$ cat config.mk
export PLATFORM = asap7
export DESIGN_NAME = instr_sequencer
export DESIGN_NICKNAME = d
export VERILOG_FILES = /design/src/rtl/instr_sequencer.sv
export SDC_FILE = /design/constraint.sdc
export NUM_CORES = 1
export LEC_CHECK = 0
export BUFFER_PORTS_ARGS = -buffer_cell BUFx2_ASAP7_75t_R
export CAP_MARGIN = 15
export CORE_MARGIN = 1
export CORE_UTILIZATION = 50
export CORNER = WC
export CTS_CLUSTER_DIAMETER = 10
export CTS_CLUSTER_SIZE = 12
export DETAILED_ROUTE_END_ITERATION = 10
export PLACE_DENSITY = 0.78
export SYNTH_ARGS = -nofsm -noshare
export SYNTH_HDL_FRONTEND = slang
export SYNTH_SLANG_ARGS = --single-unit
$ cat constraint.sdc
# times in ps, capacitances in fF
create_clock -name clk -period 710 [get_ports clk]
set_clock_uncertainty 20 [all_clocks]
set_input_delay 71 -clock clk [delete_from_list [all_inputs] [get_ports clk]]
set_output_delay 71 -clock clk [all_outputs]
set_load 0.5 [all_outputs]
$ cat src/rtl/instr_sequencer.sv
// Instruction sequencer: fetches program words, decodes the opcode and steps the
// datapath through FETCH/EXEC/WAIT/WB, with sticky illegal-opcode and ALU-timeout flags.
module instr_sequencer #(
  parameter int unsigned PROG_LEN    = 25,
  parameter int unsigned ALU_TIMEOUT = 64
) (
  input  logic        clk,
  input  logic        reset,
  input  logic        start,
  output logic [15:0] addr,
  input  logic [15:0] fncode,
  input  logic [15:0] data,
  input  logic [15:0] rx_val,
  output logic [3:0]  rx_sel,
  output logic [3:0]  ry_sel,
  output logic [3:0]  alu_op,
  output logic        alu_start,
  input  logic        alu_done,
  output logic        reg_we,
  output logic [1:0]  wd_sel,
  output logic [15:0] imm,
  output logic        busy,
  output logic        done,
  output logic        err_illegal,
  output logic        err_timeout
);

  localparam int unsigned CntW      = $clog2(ALU_TIMEOUT + 1);
  localparam logic [16:0] ProgLen   = 17'(PROG_LEN);
  localparam logic [CntW-1:0] CntLast = CntW'(ALU_TIMEOUT - 1);

  typedef enum logic [2:0] {StIdle, StFetch, StExec, StWait, StWb} state_e;

  state_e          state_q, state_d;
  logic [15:0]     pc_q, pc_d;
  logic [11:0]     ir_q, ir_d;
  logic [15:0]     imm_q, imm_d;
  logic [CntW-1:0] cnt_q, cnt_d;
  logic            ill_q, ill_d;
  logic            to_q, to_d;

  logic [3:0] op;
  logic       is_multi;
  logic       is_illegal;
  logic       past_end;
  logic       unused_fncode;

  // Low nibble of the instruction word carries no information.
  assign unused_fncode = ^fncode[3:0];

  assign op         = ir_q[11:8];
  assign is_multi   = (op == 4'd7) || (op == 4'd8) || (op == 4'd10);
  assign is_illegal = (op >= 4'd11);
  assign past_end   = ({1'b0, pc_q} >= ProgLen);

  always_comb begin
    state_d   = state_q;
    pc_d      = pc_q;
    ir_d      = ir_q;
    imm_d     = imm_q;
    cnt_d     = cnt_q;
    ill_d     = ill_q;
    to_d      = to_q;
    alu_start = 1'b0;
    reg_we    = 1'b0;
    done      = 1'b0;
    wd_sel    = 2'd0;

    unique case (state_q)
      StIdle: begin
        if (start) begin
          pc_d    = '0;
          ill_d   = 1'b0;
          to_d    = 1'b0;
          state_d = StFetch;
        end
      end
      StFetch: begin
        if (past_end) begin
          done    = 1'b1;
          state_d = StIdle;
        end else begin
          ir_d    = fncode[15:4];
          imm_d   = data;
          state_d = StExec;
        end
      end
      StExec: begin
        if (is_illegal) begin
          ill_d   = 1'b1;
          state_d = StIdle;
        end else if (op == 4'd3) begin
          pc_d    = rx_val;
          state_d = StFetch;
        end else if (is_multi) begin
          alu_start = 1'b1;
          cnt_d     = '0;
          state_d   = StWait;
        end else begin
          state_d = StWb;
        end
      end
      StWait: begin
        // alu_done on the last allowed cycle still wins over the timeout.
        if (alu_done) begin
          state_d = StWb;
        end else if (cnt_q == CntLast) begin
          to_d    = 1'b1;
          cnt_d   = '0;
          state_d = StIdle;
        end else begin
          cnt_d = cnt_q + 1'b1;
        end
      end
      StWb: begin
        reg_we  = 1'b1;
        pc_d    = pc_q + 16'd1;
        state_d = StFetch;
        case (op)
          4'd0:    wd_sel = 2'd1;
          4'd1:    wd_sel = 2'd2;
          4'd2:    wd_sel = 2'd3;
          default: wd_sel = 2'd0;
        endcase
      end
      default: state_d = StIdle;
    endcase
  end

  always_ff @(posedge clk or posedge reset) begin
    if (reset) begin
      state_q <= StIdle;
      pc_q    <= '0;
      ir_q    <= '0;
      imm_q   <= '0;
      cnt_q   <= '0;
      ill_q   <= 1'b0;
      to_q    <= 1'b0;
    end else begin
      state_q <= state_d;
      pc_q    <= pc_d;
      ir_q    <= ir_d;
      imm_q   <= imm_d;
      cnt_q   <= cnt_d;
      ill_q   <= ill_d;
      to_q    <= to_d;
    end
  end

  assign addr        = pc_q;
  assign busy        = (state_q != StIdle);
  assign alu_op      = ir_q[11:8];
  assign rx_sel      = ir_q[7:4];
  assign ry_sel      = ir_q[3:0];
  assign imm         = imm_q;
  assign err_illegal = ill_q;
  assign err_timeout = to_q;

endmodule

## Word level (Yosys, flattened, before mapping)

Cells that the tools add are included.

- Flip-flop bits (word level): 56
- Bits of input ports: 52
- Output and inout bits: 52
- Logic and storage cells: 80

- $add $sub $neg: 2
- Magnitude comparators: 2
- Eq/ne operators: 20
- Muxes and demuxes: 33
- Bitwise logic cells: 1
- Reductions and logical operators: 15

Operator list:

| kind | number |
|---|---|
| $mux W16 | 3 |
| $pmux W16 S3 | 1 |
| $mux W7 | 5 |
| $mux W3 | 6 |
| $add A16 B1 Y16 const B | 1 |
| $ge A16 B5 Y1 const B | 1 |
| $ne A2 B2 Y1 const B | 8 |
| $pmux W3 S5 | 1 |
| $pmux W7 S2 | 1 |
| $mux W1 | 11 |
| $eq A4 B2 Y1 const B | 2 |
| $eq A4 B4 Y1 const B | 2 |
| $reduce_and A4 Y1 | 2 |
| $add A7 B1 Y7 const B | 1 |
| $eq A7 B6 Y1 const B | 1 |
| $eq A3 B2 Y1 const B | 2 |
| $pmux W2 S3 | 1 |
| $reduce_bool A2 Y1 | 3 |
| $reduce_bool A3 Y1 | 2 |
| $reduce_and A5 Y1 | 1 |
| $eq A4 B1 Y1 const B | 1 |
| $eq A4 B3 Y1 const B | 1 |
| $ge A4 B4 Y1 const B | 1 |
| $logic_not A4 Y1 | 1 |
| other kinds (10) | 14 |

## Logic depth before layout (Yosys ltp)

Gate-level depths: netlist of run 1.

- Word-level depth: 7
- Gate-level depth with buffers: 8
- Gate-level depth less buffers: 6

## Worst setup path after synthesis of run 1

OpenSTA, ideal clock, no wires.

- Kind: register to register
- Start: register pc_q[6], in the netlist addr[6]
- End: register pc_q[15], in the netlist addr[15]
- Setup time: 34.2 ps
- Arrival: 383.6 ps
- Required time: 655.8 ps
- Slack: 272.2 ps
- Cell stages (with the launch flop): 6
- Buffers on the path: 0
- Path through: DFFASRHQNx1 -> OR5x1 -> OR4x2 -> NOR3x1 -> AO32x1 -> AO22x2

- Longest elaborated chain between the ends: 2

RTL lines:

| element | RTL line | source |
|---|---|---|
| start, declared | 35 | `logic [15:0] pc_q, pc_d;` |
| start signal, assigned | 141 | `pc_q <= pc_d;` |
| $add A16 B1 Y16 | 117 | `pc_d = pc_q + 16'd1;` |
| $pmux W16 S3 | 69 | `unique case (state_q)` |

No other way between the ends.
A chain may end at the register's enable or synchronous reset.

## Worst setup path in the final report of run 1

- Start: register pc_q[13], in the netlist addr[13]
- End: output port done

- Longest elaborated chain between the ends: 3

RTL lines:

| element | RTL line | source |
|---|---|---|
| $ge A16 B5 Y1 | 54 | `assign past_end = ({1'b0, pc_q} >= ProgLen);` |
| $mux W1 | 79 | `if (past_end) begin` |
| $mux W1 | 69 |  |
| end, declared | 23 | `output logic done,` |

No other way between the ends.

==> results.toml, run 1 <==
[run_status]
status = "finished, final reports clean"

[logic_synthesis]
synth_area_leaders = "DFFASRHQNx1 (47%), AO21x1 (9.7%), OA21x2 (9.0%), INVx1 (6.3%), AO32x1 (3.4%)"
netlist_instances = 333
synth_seq_cells = 56
yosysUniqueCellTypes = 36
synth_seq_area_share_pct = 47.1
synth_top_area_cell = "DFFASRHQNx1"
synth_top_area_share_pct = 47.1
yosysMostFrequentCell = "INVx1"
syn_area_um2 = 45.1
async_flop_share_pct = 100
synthTopCellsByCount = "INVx1 (65), DFFASRHQNx1 (56), AO21x1 (50), OA21x2 (40)"
yosysWarnings = 1
synth-main-ff-cell = "DFFASRHQNx1"
avgSynthCellArea_um2 = 0.135

[job]
cap_violations = 0

[power]
power.density_nw_per_um2 = 7310
vdd_drop_max_v = 0.00206
power_leakage_nw = 573
power_w = 0.000432

[finish]
fillers = 495
multi_input_area_um2 = 19.5
finalNetCount = 569
diodes = 0
drive_gt1_share_pct = 40.3
layout.cells.non_filler = 586
seq_area_um2 = 21.2
areaGrowthSynthToFinish_pct = 31.0
finalInstanceArea_um2 = 59.1

[sta]
setup-tns-final_ps = 0
hold_viol_final = 0
slew_headroom_pct = 17.5
worst_slew_pin_slew_ps = 264
rsz0062_at_grt = "no"
period_minus_slack_ps = 638
finalMaxSlewViolations = 0
fin_crit_sh_pct = 89.8
setup_viol = 0
fin_hold_ws_ps = 1.55
fmax_ghz = 1.57

[min_path]
min_path_type = "in2async"

[cts]
hold_buffers = 32
clockBufferDepth = 2
numCtsBuffers = 5
numClockSinks = 56
clock_latency_ps = 88
cts-root-buf = "BUFx2"
cts_htree_levels = 2
cts_tree = "built"
postCtsSetupRepairBufs = 0
clk_pin_slew_ps = 78
cts_resized = 0

[critical_path]
required_ps = 619
endpoint_kind = "output port"
path_cells = "AND4x2 -> OA21x2 -> BUFx2 -> AND3x1 -> INVx1 -> AND4x1 -> BUFx2"
arrival_ps = 547
cpPeakStageDelay_ps = 135
path_delay_family = "simple AND/OR/NAND/NOR gates"
crit_path_max_fanout = 29
cpMostUsedCell = "BUFx2"
path_class = "reg2out"
critPathLaunchType = "flop"
slowest_stage = "DFFASRHQNx1"
path_buf_inv = 3

[placement]
place.gp.congestion = 0.577
port_buffers = 99
dp_hpwl_um = 708
placed_area_um2 = 55.5
dpl.cell_count = 540

[floorplan]
boundaryPins = 104
die_width_um = 11.5
start_util_pct = 52.0
row_count = 34
die_area_um2 = 132
die_h_um = 11.5
core_area_um2 = 86.8

[grt]
grt_max_degree = 57
grt.overflow.total = 0
grt_pass1_vias = 3612
grtUsagem4_pct = 3.77
m2_usage_pct = 19.6
grt_pass1_wl_um = 1630
grtUsageTotal_pct = 9.13
grt.busiest_layer = "M2"
grt_use_m3_pct = 18.8

[routing]
drt_iter0_drc = 89
wire_per_inst_um = 1.70
drc = 0
vias_per_cell = 6.39
wirelength_um = 994
antenna_left = 0
vias = 3747
firstDrtPassIters = 4
state kept, by name, summed over array words and instances, names as in the netlist:
register,flops
ir_q,12
state_q,3
err_timeout,1
addr,16
cnt_q,7
imm,16
err_illegal,1
per-stage QoR:
| stage | setup WS (ps) | util [%] |
|---|---|---|
| CTS | 70.6 | 67.6 |
| global placement | 185 | 64.0 |
| floorplan | 272 | - |
| finish | 72.2 | 68.1 |
| global route | 49.8 | 68.1 |
| detailed placement | 183 | 64.0 |
worst reg2reg max path, delay by kind of cell (launching register included):
kind            cells  stage delay (ps)
compound gates      1               42
flops               1              132
buf+inv             2              143
simple gates        2              174
cells in the final DEF (no fill, tap or decap), types with 2 or more instances in the layout:
| cell | synthesis | routed |
|---|---|---|
| INVx1 | 65 | 64 |
| OA211x2 | 2 | 2 |
| NOR3x1 | 2 | 2 |
| AO32x1 | 13 | 13 |
| NAND3x1 | 2 | 2 |
| AO221x1 | 2 | 2 |
| NAND2x1 | 11 | 11 |
| AOI22x1 | 2 | 2 |
| TIEHIx1 | 1 | 56 |
| INVx3 | 0 | 2 |
| AOI21x1 | 2 | 2 |
| AND4x1 | 6 | 6 |
| OAI22x1 | 2 | 2 |
| AO22x1 | 5 | 5 |
| NOR2x1 | 9 | 9 |
| OA21x2 | 40 | 40 |
| BUFx8 | 0 | 2 |
| AO21x1 | 50 | 50 |
| OR4x1 | 2 | 2 |
| OR5x1 | 2 | 2 |
| OAI21x1 | 4 | 4 |
| BUFx2 | 15 | 146 |
| AND2x2 | 5 | 5 |
| DFFASRHQNx1 | 56 | 56 |
| AND3x1 | 15 | 15 |
| OR3x1 | 3 | 3 |
| OR2x2 | 4 | 4 |
cell families after synthesis:
kind of cell,after synthesis,share of synthesized area [%]
buf+inv,84,9.63
other cells,1,0.0970
compound gates,125,28.6
simple gates,65,13.9
flops,56,47.1
xor+xnor,2,0.711
where the power goes:
part | total (W) | internal, W | leakage, nW | switching, W
clock network | 0.0000360 | 0.0000137 | 12.4 | 0.0000223
registers | 0.000146 | 0.000119 | 130 | 0.0000270
logic | 0.000250 | 0.000132 | 431 | 0.000117
total | 0.000432 | 0.000265 | 573 | 0.000167
final cells by class:
cell class / count / area share (%)
tie: 56 / 4.15
sequential: 56 / 35.9
clock buffer: 7 / 1.21
multi-input combinational: 192 / 33.0
tap: 68 / 3.36
timing repair buffer: 141 / 17.4
inverter: 65 / 4.86
clock inverter: 1 / 0.123
worst paths after layout:
| kind | endpoint | depth (start not counted) | slack, ps | start |
|---|---|---|---|---|
| min in group clk | imm[12] | 3 | 5 | data[12] |
| min reg2reg | err_illegal | 1 | 60 | err_illegal |
| max | done | 7 | 72 | addr[13] |
| max in group asynchronous | cnt_q[2] | 2 | 585 | reset |
| max reg2reg | ir_q[0] | 5 | 178 | state_q[0] |
| min | imm[14] | 2 | 2 | reset |
layer usage:
metal | share of wire [%] | up-vias | wire [um]
M1 | - | 1444 | -
M7 | 0 | - | 0
M3 | 49 | 282 | 487
M6 | 0 | 0 | 0
M2 | 34 | 1975 | 341
M5 | 3.9 | 0 | 39
M4 | 13 | 46 | 126
(Power assumes the default switching activity.)
==> inputs of run 2 (changes only) <==
--- a/config.mk
+++ b/config.mk
@@ -13,7 +13,10 @@
 export CTS_CLUSTER_DIAMETER = 10
 export CTS_CLUSTER_SIZE = 12
 export DETAILED_ROUTE_END_ITERATION = 10
+export GPL_TIMING_DRIVEN = 0
+export HOLD_SLACK_MARGIN = 12.0
 export PLACE_DENSITY = 0.78
+export SLEW_MARGIN = 5
 export SYNTH_ARGS = -nofsm -noshare
 export SYNTH_HDL_FRONTEND = slang
 export SYNTH_SLANG_ARGS = --single-unit
==> run 2 against run 1 <==
Net effect: die area unchanged; global-route usage increased by 0.86 points; largest power group unchanged; setup slack improved by 23 ps; worst hold slack improved by 15 ps; critical path depth unchanged; register-to-register slack improved by 41 ps.
==> results.toml, run 2 (synthesized netlist as in run 1, its figures left out) <==
[run_status]
status = "finished, final reports clean"

[sta]
hold_viol_final = 0
finalMaxSlewViolations = 0
setup_viol = 0
setup-tns-final_ps = 0
fin_hold_ws_ps = 16.6
worst_slew_pin_slew_ps = 97.7
period_minus_slack_ps = 614
fmax_ghz = 1.63
rsz0062_at_grt = "no"
fin_crit_sh_pct = 86.5
slew_headroom_pct = 69.5

[cts]
clockBufferDepth = 2
postCtsSetupRepairBufs = 0
clk_pin_slew_ps = 78
cts_tree = "built"
cts-root-buf = "BUFx2"
clock_latency_ps = 90
cts_resized = 0
cts_htree_levels = 2
numCtsBuffers = 5
numClockSinks = 56

[critical_path]
required_ps = 619
crit_path_max_fanout = 10
critPathLaunchType = "flop"
endpoint_kind = "output port"
arrival_ps = 523
path_class = "reg2out"
r2r_cells = 8

[min_path]
min_path_type = "in2reg"
hold_depth = 4

[placement]
port_buffers = 99
dp_hpwl_um = 785
placed_area_um2 = 57.3
place.gp.congestion = 0.572
dpl.cell_count = 557

[finish]
finalInstanceArea_um2 = 63.9
areaGrowthSynthToFinish_pct = 41.6
seq_area_um2 = 21.2
final_common_cell = "BUFx2"
finalNetCount = 629
fillers = 417
layout.cells.non_filler = 646
final_cell_mix = "BUFx2 (200), INVx1 (64), DFFASRHQNx1 (56), TIEHIx1 (56), AO21x1 (50)"
drive_gt1_share_pct = 46.5
multi_input_area_um2 = 19.5
diodes = 0

[power]
power_leakage_nw = 652
vdd_drop_max_v = 0.00225
power_w = 0.000447
power.density_nw_per_um2 = 7000

[routing]
antenna_left = 0
wire_per_inst_um = 1.66
wirelength_um = 1070
drc = 0
drt_iter0_drc = 79
vias = 4057
firstDrtPassIters = 4
vias_per_cell = 6.28

[grt]
grtUsageTotal_pct = 9.99
grt_pass1_wl_um = 1770
grt.overflow.total = 0
grt_pass1_vias = 3793
grt_max_degree = 23

[job]
cap_violations = 0

[floorplan]
die_area_um2 = 132
die_width_um = 11.5
start_util_pct = 52.0
core_area_um2 = 86.8
boundaryPins = 104
row_count = 34
die_h_um = 11.5
## run 2: path summary, 6_finish.rpt
kind | from | to | slack (ps)
max | state_q[1] | wd_sel[1] | 96
min | start | err_illegal | 17
max reg2reg | state_q[1] | addr[13] | 219
min reg2reg | err_illegal | err_illegal | 63
max in group asynchronous | reset | ir_q[2] | 503
min in group asynchronous | reset | addr[6] | 39
## run 2: area by class of cell
cell class	instances	share of cell area, %
Timing Repair Buffer	182	21.4
Buffer	19	2.35
Tie cell	56	3.83
Clock buffer	6	0.844
Clock inverter	2	0.274
Tap cell	68	3.10
Multi-Input combinational cell	192	30.5
Sequential cell	56	33.2
Inverter	65	4.50
## run 2: layer usage
metal | part of all wire [%] | global-route usage [%] | vias up | wire (um)
M5 | 4.5 | 3.00 | 0 | 48
M1 | - | - | 1564 | -
M2 | 36 | 23.2 | 2115 | 382
M3 | 48 | 19.9 | 320 | 511
M4 | 12 | 3.08 | 58 | 132
M7 | 0 | 0 | - | 0
M6 | 0 | 0 | 0 | 0
## run 2: through the flow
| stage | setup WS, ps | utilization [%] |
|---|---|---|
| finish | 95.6 | 73.6 |
| global route | 76.6 | 73.6 |
| CTS | 95.9 | 73.6 |
| detailed placement | 210 | 66.0 |
| global placement | 214 | 65.4 |
| floorplan | 272 | - |
## run 2: report_power, final
| part | internal [W] | switching [W] | total, W |
|---|---|---|---|
| registers | 0.000119 | 0.0000273 | 0.000146 |
| clock network | 0.0000108 | 0.0000231 | 0.0000339 |
| logic | 0.000144 | 0.000122 | 0.000267 |
| total | 0.000274 | 0.000172 | 0.000447 |
## run 2: repair_timing
item	in CTS	in global routing
endpoints found under the hold margin	64	1
endpoints found under the setup margin	0	0
hold buffers	80	1
## run 2: critical path, cell delays in order (launching register included)
cell	delay, ps
DFFASRHQNx1	132
NAND2x1	29
OR2x2	40
BUFx3	37
INVx1	46
BUFx2	67
AND4x1	53
BUFx2	28
